<file path="src/rtl/video_lfsr_scrambler.sv">
// Pixel-stream LFSR scrambler/descrambler. Active pixels (href=1) are XORed with
// an LFSR keystream; a requested seed takes effect at the next vsync rise.
// Latency: 1 cycle on o_data/o_href/o_vsync. No backpressure: one pixel per clk.
// Ports: clk, reset (sync, active-high), i_data/i_href/i_vsync pixel input,
//   seed_req (async level, rising edge arms), seed, o_data/o_href/o_vsync
//   delayed stream, locked (keystream active), frame_cnt (frames since seed load).
// Optional: define VIDEO_SCR_REKEY_EN to mix the frame count into each
//   per-frame reload value, giving a distinct keystream every frame.
module video_lfsr_scrambler #(
   parameter int DATA_W = 12,
   parameter int LFSR_W = 16,
   parameter logic [LFSR_W-1:0] TAPS = 16'h002D,
   parameter int FCNT_W = 8
) (
   input  logic              clk,
   input  logic              reset,
   input  logic [DATA_W-1:0] i_data,
   input  logic              i_href,
   input  logic              i_vsync,
   input  logic              seed_req,
   input  logic [LFSR_W-1:0] seed,
   output logic [DATA_W-1:0] o_data,
   output logic              o_href,
   output logic              o_vsync,
   output logic              locked,
   output logic [FCNT_W-1:0] frame_cnt
);

   typedef enum logic [1:0] {IDLE, ARMED, RUN, RUN_PEND} state_t;

   localparam logic [LFSR_W-1:0] ONE = {{(LFSR_W-1){1'b0}}, 1'b1};

   state_t            state, state_nxt;
   logic              s1, s2, s3;
   logic              vsync_d;
   logic [LFSR_W-1:0] lfsr;
   logic [LFSR_W-1:0] seed_reg;
   logic [LFSR_W-1:0] seed_fix;
   logic [LFSR_W-1:0] load_val;
   logic [LFSR_W-1:0] rekey_val;
   logic [DATA_W-1:0] key;
   logic              seed_rise, vs_rise, fb;
   logic              load, cnt_inc, cnt_clr;

   assign seed_rise = s2 & ~s3;
   assign vs_rise   = i_vsync & ~vsync_d;
   assign locked    = (state == RUN) || (state == RUN_PEND);
   assign fb        = ^(lfsr & TAPS);
   // An all-zero seed would lock the LFSR at zero forever.
   assign seed_fix  = (seed == '0) ? ONE : seed;

`ifdef VIDEO_SCR_REKEY_EN
   logic [FCNT_W-1:0] fcnt_nxt;
   logic [LFSR_W-1:0] rekey_raw;
   assign fcnt_nxt  = frame_cnt + 1'b1;
   assign rekey_raw = seed_reg ^ LFSR_W'(fcnt_nxt);
   assign rekey_val = (rekey_raw == '0) ? ONE : rekey_raw;
`else
   assign rekey_val = seed_reg;
`endif

   // A seed edge always wins over a coincident vsync edge: the seed is captured
   // and the load waits for the following frame boundary.
   always_comb begin
      state_nxt = state;
      load      = 1'b0;
      load_val  = seed_reg;
      cnt_inc   = 1'b0;
      cnt_clr   = 1'b0;
      case (state)
         IDLE: begin
            if (seed_rise) state_nxt = ARMED;
         end
         ARMED, RUN_PEND: begin
            if (vs_rise && !seed_rise) begin
               state_nxt = RUN;
               load      = 1'b1;
               cnt_clr   = 1'b1;
            end
         end
         RUN: begin
            if (seed_rise) begin
               state_nxt = RUN_PEND;
               cnt_inc   = vs_rise;
            end else if (vs_rise) begin
               load     = 1'b1;
               load_val = rekey_val;
               cnt_inc  = 1'b1;
            end
         end
         default: state_nxt = IDLE;
      endcase
   end

   // A load in the same cycle as an active pixel keys that pixel with the new value.
   assign key = load ? load_val[DATA_W-1:0] : lfsr[DATA_W-1:0];

   always_ff @(posedge clk) begin
      if (reset) begin
         state     <= IDLE;
         s1        <= 1'b0;
         s2        <= 1'b0;
         s3        <= 1'b0;
         vsync_d   <= 1'b0;
         lfsr      <= '0;
         seed_reg  <= '0;
         frame_cnt <= '0;
         o_data    <= '0;
         o_href    <= 1'b0;
         o_vsync   <= 1'b0;
      end else begin
         state   <= state_nxt;
         s1      <= seed_req;
         s2      <= s1;
         s3      <= s2;
         vsync_d <= i_vsync;
         if (seed_rise) seed_reg <= seed_fix;
         if (load) lfsr <= load_val;
         else if (locked && i_href) lfsr <= {fb, lfsr[LFSR_W-1:1]};
         if (cnt_clr) frame_cnt <= '0;
         else if (cnt_inc) frame_cnt <= frame_cnt + 1'b1;
         o_href  <= i_href;
         o_vsync <= i_vsync;
         if (i_href) o_data <= locked ? (i_data ^ key) : i_data;
         else o_data <= '0;
      end
   end

endmodule

</file>
<file path="config.mk">
export PLATFORM = ihp-sg13g2
export DESIGN_NAME = video_lfsr_scrambler
export DESIGN_NICKNAME = d
export VERILOG_FILES = /design/src/rtl/video_lfsr_scrambler.sv
export SDC_FILE = /design/constraint.sdc
export NUM_CORES = 1
export LEC_CHECK = 0
export ABC_AREA = 1
export BUFFER_PORTS_ARGS = -buffer_cell sg13g2_buf_2
export CORE_ASPECT_RATIO = 1.2
export CORE_MARGIN = 22
export CORE_UTILIZATION = 56
export DETAILED_ROUTE_END_ITERATION = 12
export PLACE_DENSITY = 0.84
export SLEW_MARGIN = 10
export SYNTH_ARGS = -nofsm -noshare
export SYNTH_HDL_FRONTEND = slang
export SYNTH_SLANG_ARGS = --single-unit
</file>
<file path="constraint.sdc">
create_clock -name clk -period 1.27 [get_ports clk]
set_input_delay 0.254 -clock clk [delete_from_list [all_inputs] [get_ports clk]]
set_output_delay 0.254 -clock clk [all_outputs]
set_load 0.05 [all_outputs]
</file>
==> run metrics, run 1 <==
Simple-Gate Fraction of Synth Area=28.35%; DR WL Metal3=3798 um; drt pass-1 iters=5; Final Hold Slack=90.40 ps; Die Y=152.6 um; io pins=56; final hold vios=0; Worst Hold Class=input port to register; DP Area=6423 sq um; Synth cell types=25; CP Capture Type=output port; Tmin final=1188 ps; unrepaired setup endpoints after global routing=no; hold buffer count at cts=0; Worst setup SP type=register; gr ovfl total=0; max-fanout violation count=1; Worst Skew=3.895 ps; Crit Path Category=register to output port; reg2reg end=lfsr[1]; wl on Metal2=5649 um; number of global-route vias before repair=2523; worst slew pin tran=188.5 ps; GPL Wtd Cong=0.5300; number of fill cells=484; Starting Density=57.64%; sequential area share after synthesis=52.50%; maxcap violations=0; initial antenna violation count=0; Data arrival, critical path=930 ps; # setup viols final=0; Final ANT Viol Nets=0; DR DRC count=0; Mapped Area=5505 sq um; Routed WL=9746 um; WP data required=1020 ps; TritonCTS clock tree=done; non-filler cells, final=486; first-pass GRT wire length=15730 um; crit-path max FO=8; Peak Freq=841.8 MHz; Avg Inst Size Synth=16.00 sq um; status=finished with violations; H-tree levels=4; CTS clk-pin slew, worst paths=30 ps; design area=6858 sq um; largest family of logic cells by synthesized area=simple AND/OR/NAND/NOR gates; worst skew pair latency=330 ps; DP Wirelength=8006 um; fin crit share=93.54%; Row Count=28; worst vdd ir=0.008443 V; number of CTS-inserted buffers=17; Worst R2R Path Depth=8; cell count after placement=464; P&R area growth vs syn=24.59%; setup TNS=0 ps; Die ar.=20530 sq um; post-synthesis mux area share=0%; share of cells above drive strength 1=27.16%; violated checks=max-fanout violations; commonest cells after routing, fill and taps aside=59 x tiehi, 59 x buf_2, 58 x dfrbpq_1, 37 x a21oi_1, 36 x nand2_2; routed len/inst=20.05 um; XOR/XNOR Fraction of Synth Area=0.7910%; wire length on Metal4=299 um; final core utilization=71.81%; input/output buffers=55; CTS sink cnt=59; Max clock buf depth=2; ANT cells=0; Final Max Slew Viols=0; Critical Path Sink=locked; Overall Global Routing Usage=6.972%; Pwr per Cell Area=645.2 nW/um^2; P_leak=202.8 nW; pin count of the biggest net entering global routing=17; post-synthesis compound-gate area fraction=11.37%; Reg2Reg Setup Slack=110 ps; flops & latches, synth=59; root buffer cell=buf_4; Nets=516; via count=2512; core region area=9551 sq um; vias per cell=5.169; n_taps=0; die width=134.5 um; Cells after Synth=344; Slew headroom=92.48%; worst reg2reg path startpoint=s3; synthesis warning total=1; 1st-iter DRT viols=144; CP startpoint=state[1]
routing by layer:
| layer | vias up | GRT usage, % | part of all wire [%] |
|---|---|---|---|
| Metal4 | 0 | 0.2932 | 3.1 |
| Metal5 | - | 0 | 0 |
| Metal2 | 1071 | 18.76 | 58 |
| Metal3 | 48 | 9.862 | 39 |
| Metal1 | 1393 | - | - |
what timing repair did:
item / CTS / global route
endpoints found under the setup margin: 1 / 1
setup buffers: 0 / 0
resized for setup: 4 / 1
gates cloned: 0 / 0
synthesized netlist by cell type:
cell	count	area (sq um)
xnor2_1	3	43.55
nor4_1	3	32.66
tiehi	1	7.258
buf_2	3	27.22
buf_1	9	65.32
nand2_1	25	181.4
nand3b_1	1	12.70
nor3_1	8	72.58
nand2b_1	13	117.9
inv_1	25	136.1
buf_8	4	94.35
nor2_2	3	32.66
nor2_1	19	137.9
nand3_1	27	244.9
a21oi_1	37	335.7
and2_1	12	108.9
inv_4	1	10.89
dfrbpq_1	59	2890
buf_4	3	43.55
nor2b_2	11	139.7
o21ai_1	32	290.3
nor2b_1	7	63.50
and3_1	1	12.70
nand2_2	36	391.9
nand4_1	1	10.89
layout make-up:
class,instances,area [sq um],share of cell area (%)
tie,59,428.2,6.243
multi-input combinational,239,2230,32.51
inverter,26,147.0,2.143
sequential,59,2892,42.17
clock inverter,5,27.22,0.3968
timing repair buffer,81,742.1,10.82
clock buffer,17,391.9,5.714
per-stage QoR:
stage	power, mW	worst slack [ps]
after CTS	4.451	25.57
after detailed placement	2.971	57.47
final	4.425	82.09
after global placement	2.960	78.08
after floorplan	2.876	130.2
after global routing	4.567	17.98
critical path: stages, from the launching register on:
cell and delay, ps:
dfrbpq_2 220, buf_4 140, buf_2 110, buf_4 140
power by group:
group / switching [mW] / internal, mW / total, mW
registers: 0.0273 / 2.61 / 2.64
logic: 0.192 / 0.125 / 0.317
clock network: 0.512 / 0.958 / 1.47
cell families after synthesis:
family                 after synthesis
AND/OR/NAND/NOR                    167
AO/OA/AOI/OAI                       69
XOR/XNOR                             3
flip-flops                          59
other                                1
buffers and inverters               45
state kept, by name, indices dropped and copies added (netlist names), 2 cells and up:
name	flops
frame_cnt	8
lfsr	16
o_data	12
rekey_val	16
state	2
worst min path at each step:
stage                   from  to  slack (ps)  cells past startpoint
global route        seed_req  s1          70                      2
global placement          s1  s2         250                      1
finish              seed_req  s1          90                      2
floorplan                 s1  s2         250                      1
CTS                 seed_req  s1          80                      2
detailed placement        s1  s2         270                      1
(Power assumes the default switching activity.)
==> inputs of run 2 (changes only) <==
Settings changed: CORE_MARGIN 22 to 20, CORE_UTILIZATION 56 to 58, PLACE_DENSITY 0.84 to 0.87.
Clock period 1.27 ns to 1.4 ns, I/O delays scaled along.
==> run 2 against run 1 <==
Effect of this change: the flow still finishes with violations (max-fanout violations); critical path depth rose by 6; non-clock buffer count fell by 2; flip-flop and latch count did not move; worst hold slack improved by 12 ps; final cell count decreased by 0.41%; clock skew about the same; setup slack better by 110 ps; clock power decreased by 9%; total power decreased by 9.4%; combinational power down 11%; global-route usage increased by 0.34 points; routed wire length decreased by 3.5%; critical path type is now register to register; largest power group unchanged; highest routed layer is now Metal5.
==> run metrics, run 2 (synthesis results as in run 1) <==
worst vdd ir=0.004015 V (-52%); CP Cell Sequence=inv_1 > nand2_2 > nand3_1 > buf_1 > buf_1 > nor2_1 > nor2_1 > nand2_1 > a21oi_1; Max clock buf depth=2 (unchanged); Switching Share=16.60% (+0.064 points); DP Area=6370 sq um (-0.82%); top layer in use=Metal5; max-fanout violation count=1 (unchanged); worst skew pair latency=330 ps (about the same); die width=128.9 um (-4.1%); worst reg2reg path startpoint=state[0]; internal power=3.344 mW (-9.5%); setup TNS=0 ps (unchanged); hold depth=2 (unchanged); Data arrival, critical path=1420 ps (+490 ps); Worst R2R Path Depth=9 (+1); pin count of the biggest net entering global routing=17 (unchanged); TritonCTS clock tree=done; gr ovfl total=0 (unchanged); Final Max Slew Viols=0 (unchanged); Logic pwr share=7.0% (-0.2 points); CTS clk-pin slew, worst paths=30 ps (about the same); status=finished with violations; crit-path max FO=8 (unchanged); Final Hold Slack=102.3 ps (+11.88 ps); number of global-route vias before repair=2535 (+0.48%); n_taps=0 (unchanged); Worst Hold Class=input port to register; clock power share=33.4% (+0.2 points); commonest cells after routing, fill and taps aside=59 x dfrbpq_1, 59 x tiehi, 56 x buf_2, 37 x a21oi_1, 36 x nand2_2; via count=2476 (-1.4%); fin crit share=86.60%; initial antenna violation count=0 (unchanged); H-tree levels=4 (unchanged); CTS sink cnt=59 (unchanged); hold buffer count at cts=0 (unchanged); final worst slack=187.7 ps (+105.6 ps); Die ar.=18920 sq um (-7.8%); input/output buffers=55 (unchanged); Hold Startpoint=seed_req; GPL Wtd Cong=0.5373 (+1.4%); power after layout=4.009 mW (-9.4%); io pins=56 (unchanged); Worst setup SP type=register; root buffer cell=buf_4; routed len/inst=19.43 um (-3.1%); CP Buf/Inv Count=3 (unchanged); post-CTS setup buffers=0 (unchanged); CTS resizes=0 (-4); WP data required=1610 ps (+590 ps); Sw Pwr=665.8 uW (-9.0%); final hold vios=0 (unchanged); Routed WL=9406 um (-3.5%); worst slew pin tran=228.6 ps (+40.15 ps); reg2reg end=lfsr[15]; Row Count=27 (-3.6%); number of CTS-inserted buffers=17 (unchanged); Worst Skew=3.681 ps (-0.2139 ps); ANT cells=0 (unchanged); Nets=514 (-0.39%); first-pass GRT wire length=15290 um (-2.8%); # setup viols final=0 (unchanged); vias per cell=5.116 (-1.0%); DP Wirelength=7556 um (-5.6%); Setup WS pre-CTS=101.6 ps (+44.16 ps); design area=6789 sq um (-1.0%); number of fill cells=414 (-14%); 1st-iter DRT viols=138 (-4.2%); Overall Global Routing Usage=7.310% (+0.34 points); CP max stage delay=190 ps (-30 ps); Slew headroom=90.88% (-1.6 points); violated checks=max-fanout violations; Peak Freq=824.9 MHz; wl on Metal2=5421 um (-4.0%); hold path endpoint=s1; Starting Density=61.07% (+3.4 points); DR DRC count=0 (unchanged); Die Y=146.7 um (-3.9%); unrepaired setup endpoints after global routing=no; wire length on Metal4=233 um (-22%); maxcap violations=0 (unchanged); P_leak=180.0 nW (-11%); drt pass-1 iters=4 (-1); DR WL Metal3=3741 um (-1.5%); Sequential Power Share=59.6% (about the same); Final ANT Viol Nets=0 (unchanged); CP max stage cell=buf_1; Crit Path Category=register to register; Tmin final=1212 ps; P&R area growth vs syn=23.34%; share of cells above drive strength 1=25.62% (-1.5 points); Reg2Reg Setup Slack=190 ps (+80 ps); delay-heaviest family, CP=buffers and inverters; core region area=9014 sq um (-5.6%); CP Capture Type=register; Pwr per Cell Area=590.5 nW/um^2 (-8.5%)
[run 2: changes by cell type in the layout (fill, tap and decap cells not counted), sizes merged]
cell,previous run,this run
buf,98,96
[run 2: metal layers]
metal | track usage, % | vias up
Metal5 | 0 | -
Metal4 | 0 | 2
Metal3 | 11.03 | 51
Metal2 | 19.01 | 1032
Metal1 | - | 1391
[run 2: worst max-delay path by stage]
stage / cells past startpoint / slack, ps / start / endpoint
after floorplan: 11 / 260 / state[1] / o_data[3]
after global placement: 10 / 160 / i_vsync / lfsr[15]
after detailed placement: 10 / 100 / i_vsync / lfsr[15]
after CTS: 9 / 190 / state[0] / lfsr[15]
after global routing: 9 / 70 / state[0] / lfsr[15]
final: 9 / 190 / state[0] / lfsr[15]
[run 2: power groups by stage]
stage	Clock (mW)	Sequential, mW	Combinational [mW]
floorplan	0	2.44	0.174
global placement	0	2.41	0.268
detailed placement	0	2.41	0.277
CTS	1.36	2.39	0.279
global route	1.45	2.39	0.311
finish	1.34	2.39	0.281
[run 2: layout make-up]
class                   instances  area [sq um]  area share [%]
flip-flops and latches         59          2890           42.57
multi-input cells             239          2230           32.84
repair buffers                 79         675.0           9.941
tie cells                      59         428.2           6.307
clock buffers                  17         391.9           5.772
inverters                      26         147.0           2.165
clock inverters                 5         27.22          0.4009
[run 2: worst register-to-register path, stage by stage (launching register included)]
cell      delay [ps]
dfrbpq_1         180
inv_1             70
nand2_2          110
nand3_1          100
buf_1            190
buf_1            190
nor2_1            70
nor2_1            70
nand2_1           60
a21oi_1           60
[run 2: metrics by stage]
step	util, %	cells
floorplan	-	402
finish	75.32	484
detailed placement	70.67	462
CTS	75.32	484
global route	75.32	484
global placement	70.67	462
==> inputs of run 3 (changes only) <==
Settings changed: CORE_UTILIZATION 58 to 29, PLACE_DENSITY 0.87 to 0.5.
==> run 3 against run 2 <==
Effect of this change: the flow still finishes with violations (max-fanout violations); clock-buffer cell count stayed put; global-route usage decreased by 2.8 points; cell area grew 6.0%; critical path depth decreased by 7; largest power group unchanged.
==> run metrics, run 3 (synthesis results as in run 1) <==
status=finished with violations; violated checks=max-fanout violations; Max clock buf depth=2 (unchanged); worst vdd ir=0.01321 V (+230%); Worst R2R Path Depth=8 (-1); initial antenna violation count=0 (unchanged); hold depth=2 (unchanged); Final ANT Viol Nets=0 (unchanged); CP max stage cell=dfrbpq_1; Slew headroom=89.99% (-0.89 points); Starting Density=29.81% (-31 points); worst skew pair latency=290 ps (-40 ps); via count=2433 (-1.7%); Worst setup SP type=register; Final Max Slew Viols=0 (unchanged); CP Buf/Inv Count=2 (-1); Peak Freq=843.1 MHz (+2.2%); hold buffer count at cts=0 (unchanged); final hold vios=0 (unchanged); Nets=517 (+0.58%); # setup viols final=0 (unchanged); max-fanout violation count=1 (unchanged); P_leak=742.0 nW (+310%); DR DRC count=0 (unchanged); drt pass-1 iters=4 (unchanged); unrepaired setup endpoints after global routing=no; maxcap violations=0 (unchanged); CTS clk-pin slew, worst paths=30 ps (about the same); Data arrival, critical path=910 ps (-510 ps); DP Wirelength=8107 um (+7.3%); post-CTS setup buffers=0 (unchanged); number of fill cells=1192 (+190%); routed len/inst=20.82 um (+7.2%); io pins=56 (unchanged); Worst Skew=4.978 ps (+1.297 ps); TritonCTS clock tree=done; WP data required=1120 ps (-490 ps); H-tree levels=4 (unchanged); first-pass GRT wire length=15930 um (+4.2%); commonest cells after routing, fill and taps aside=59 x dfrbpq_1, 59 x tiehi, 59 x buf_2, 37 x a21oi_1, 36 x nand2_2; worst slew pin tran=251.0 ps (+22.37 ps); number of global-route vias before repair=2548 (+0.51%); GPL Wtd Cong=0.5114 (-4.8%); Die Y=190.9 um (+30%); number of CTS-inserted buffers=17 (unchanged); Crit path depth=2 (-7); Worst Hold Class=input port to register; Storage cell area=2890 sq um (unchanged); fin crit share=84.72% (-1.9 points); Overall Global Routing Usage=4.547% (-2.8 points); setup TNS=0 ps (unchanged); n_taps=0 (unchanged); pin count of the biggest net entering global routing=17 (unchanged); CP Capture Type=output port; power after layout=5.047 mW (+26%); input/output buffers=55 (unchanged); crit-path max FO=8 (unchanged); Die ar.=31650 sq um (+67%); P&R area growth vs syn=30.75%; CTS sink cnt=59 (unchanged); Tmin final=1186 ps (-26.29 ps); die width=165.8 um (+29%); multi-input combinational cell area=2230 sq um (unchanged); Routed WL=10140 um (+7.8%); core region area=18470 sq um (+100%); vias per cell=4.996 (-2.3%); CTS resizes=0 (unchanged); gr ovfl total=0 (unchanged); ANT cells=0 (unchanged); 1st-iter DRT viols=100 (-28%); Row Count=39 (+44%); share of cells above drive strength 1=26.49% (+0.87 points); root buffer cell=buf_8; delay-heaviest family, CP=buffers and inverters; Crit Path Category=register to output port; Pwr per Cell Area=701.2 nW/um^2 (+19%); CP Cell Sequence=buf_1 > buf_2; CP max stage delay=210 ps (+20 ps)
[run 3: cell count changes in the layout (fill, tap and decap cells not counted)]
| cell | change |
|---|---|
| buf_1 | -2 |
| buf_8 | -14 |
| buf_16 | +16 |
| buf_2 | +3 |
[run 3: routing by layer]
layer   share of wire, %  global-route usage [%]  wire, um  vias up
Metal4              0.24                       0        24        0
Metal3                46                   7.784      4702       10
Metal5                 0                       0         0        -
Metal2                53                   10.75      5415     1032
Metal1                 -                       -         -     1391
[run 3: worst paths after layout]
check | from | slack, ps | endpoint
setup / recovery | state[1] | 210 | locked
hold / removal | seed_req | 140 | s1
setup reg to reg | state[1] | 230 | frame_cnt[7]
hold reg to reg | s1 | 260 | s2
[run 3: worst reg2reg max path: stages (launching register included)]
cell	delay [ps]
dfrbpq_1	210
buf_1	200
nand2_1	110
nor2_2	120
nand3b_1	130
nor2b_1	130
nand2_1	70
nand2b_1	50
nor2_1	30
[run 3: where the power goes]
group | internal (mW) | total (mW) | switching [mW]
Sequential | 2.37 | 2.39 | 0.0233
Clock | 1.72 | 2.37 | 0.652
Combinational | 0.112 | 0.286 | 0.173
[run 3: cell type report]
| type | count | area share (%) |
|---|---|---|
| flip-flops and latches | 59 | 40.16 |
| multi-input cells | 239 | 30.98 |
| clock buffers | 17 | 10.41 |
| repair buffers | 82 | 10.08 |
| tie cells | 59 | 5.949 |
| inverters | 26 | 2.042 |
| clock inverters | 5 | 0.3781 |
[run 3: per-stage QoR]
step / std cells / hold WS, ps / area [sq um] / util [%] / setup slack (ps)
floorplan: 402 / 246.4 / 5926 / - / 260.2
global placement: 465 / 257.0 / 6421 / 34.77 / 136.1
detailed placement: 465 / 260.2 / 6421 / 34.77 / 105.9
CTS: 487 / 127.3 / 7198 / 38.97 / 165.8
global route: 487 / 128.6 / 7198 / 38.97 / 41.99
finish: 487 / 143.8 / 7198 / 38.97 / 214.0
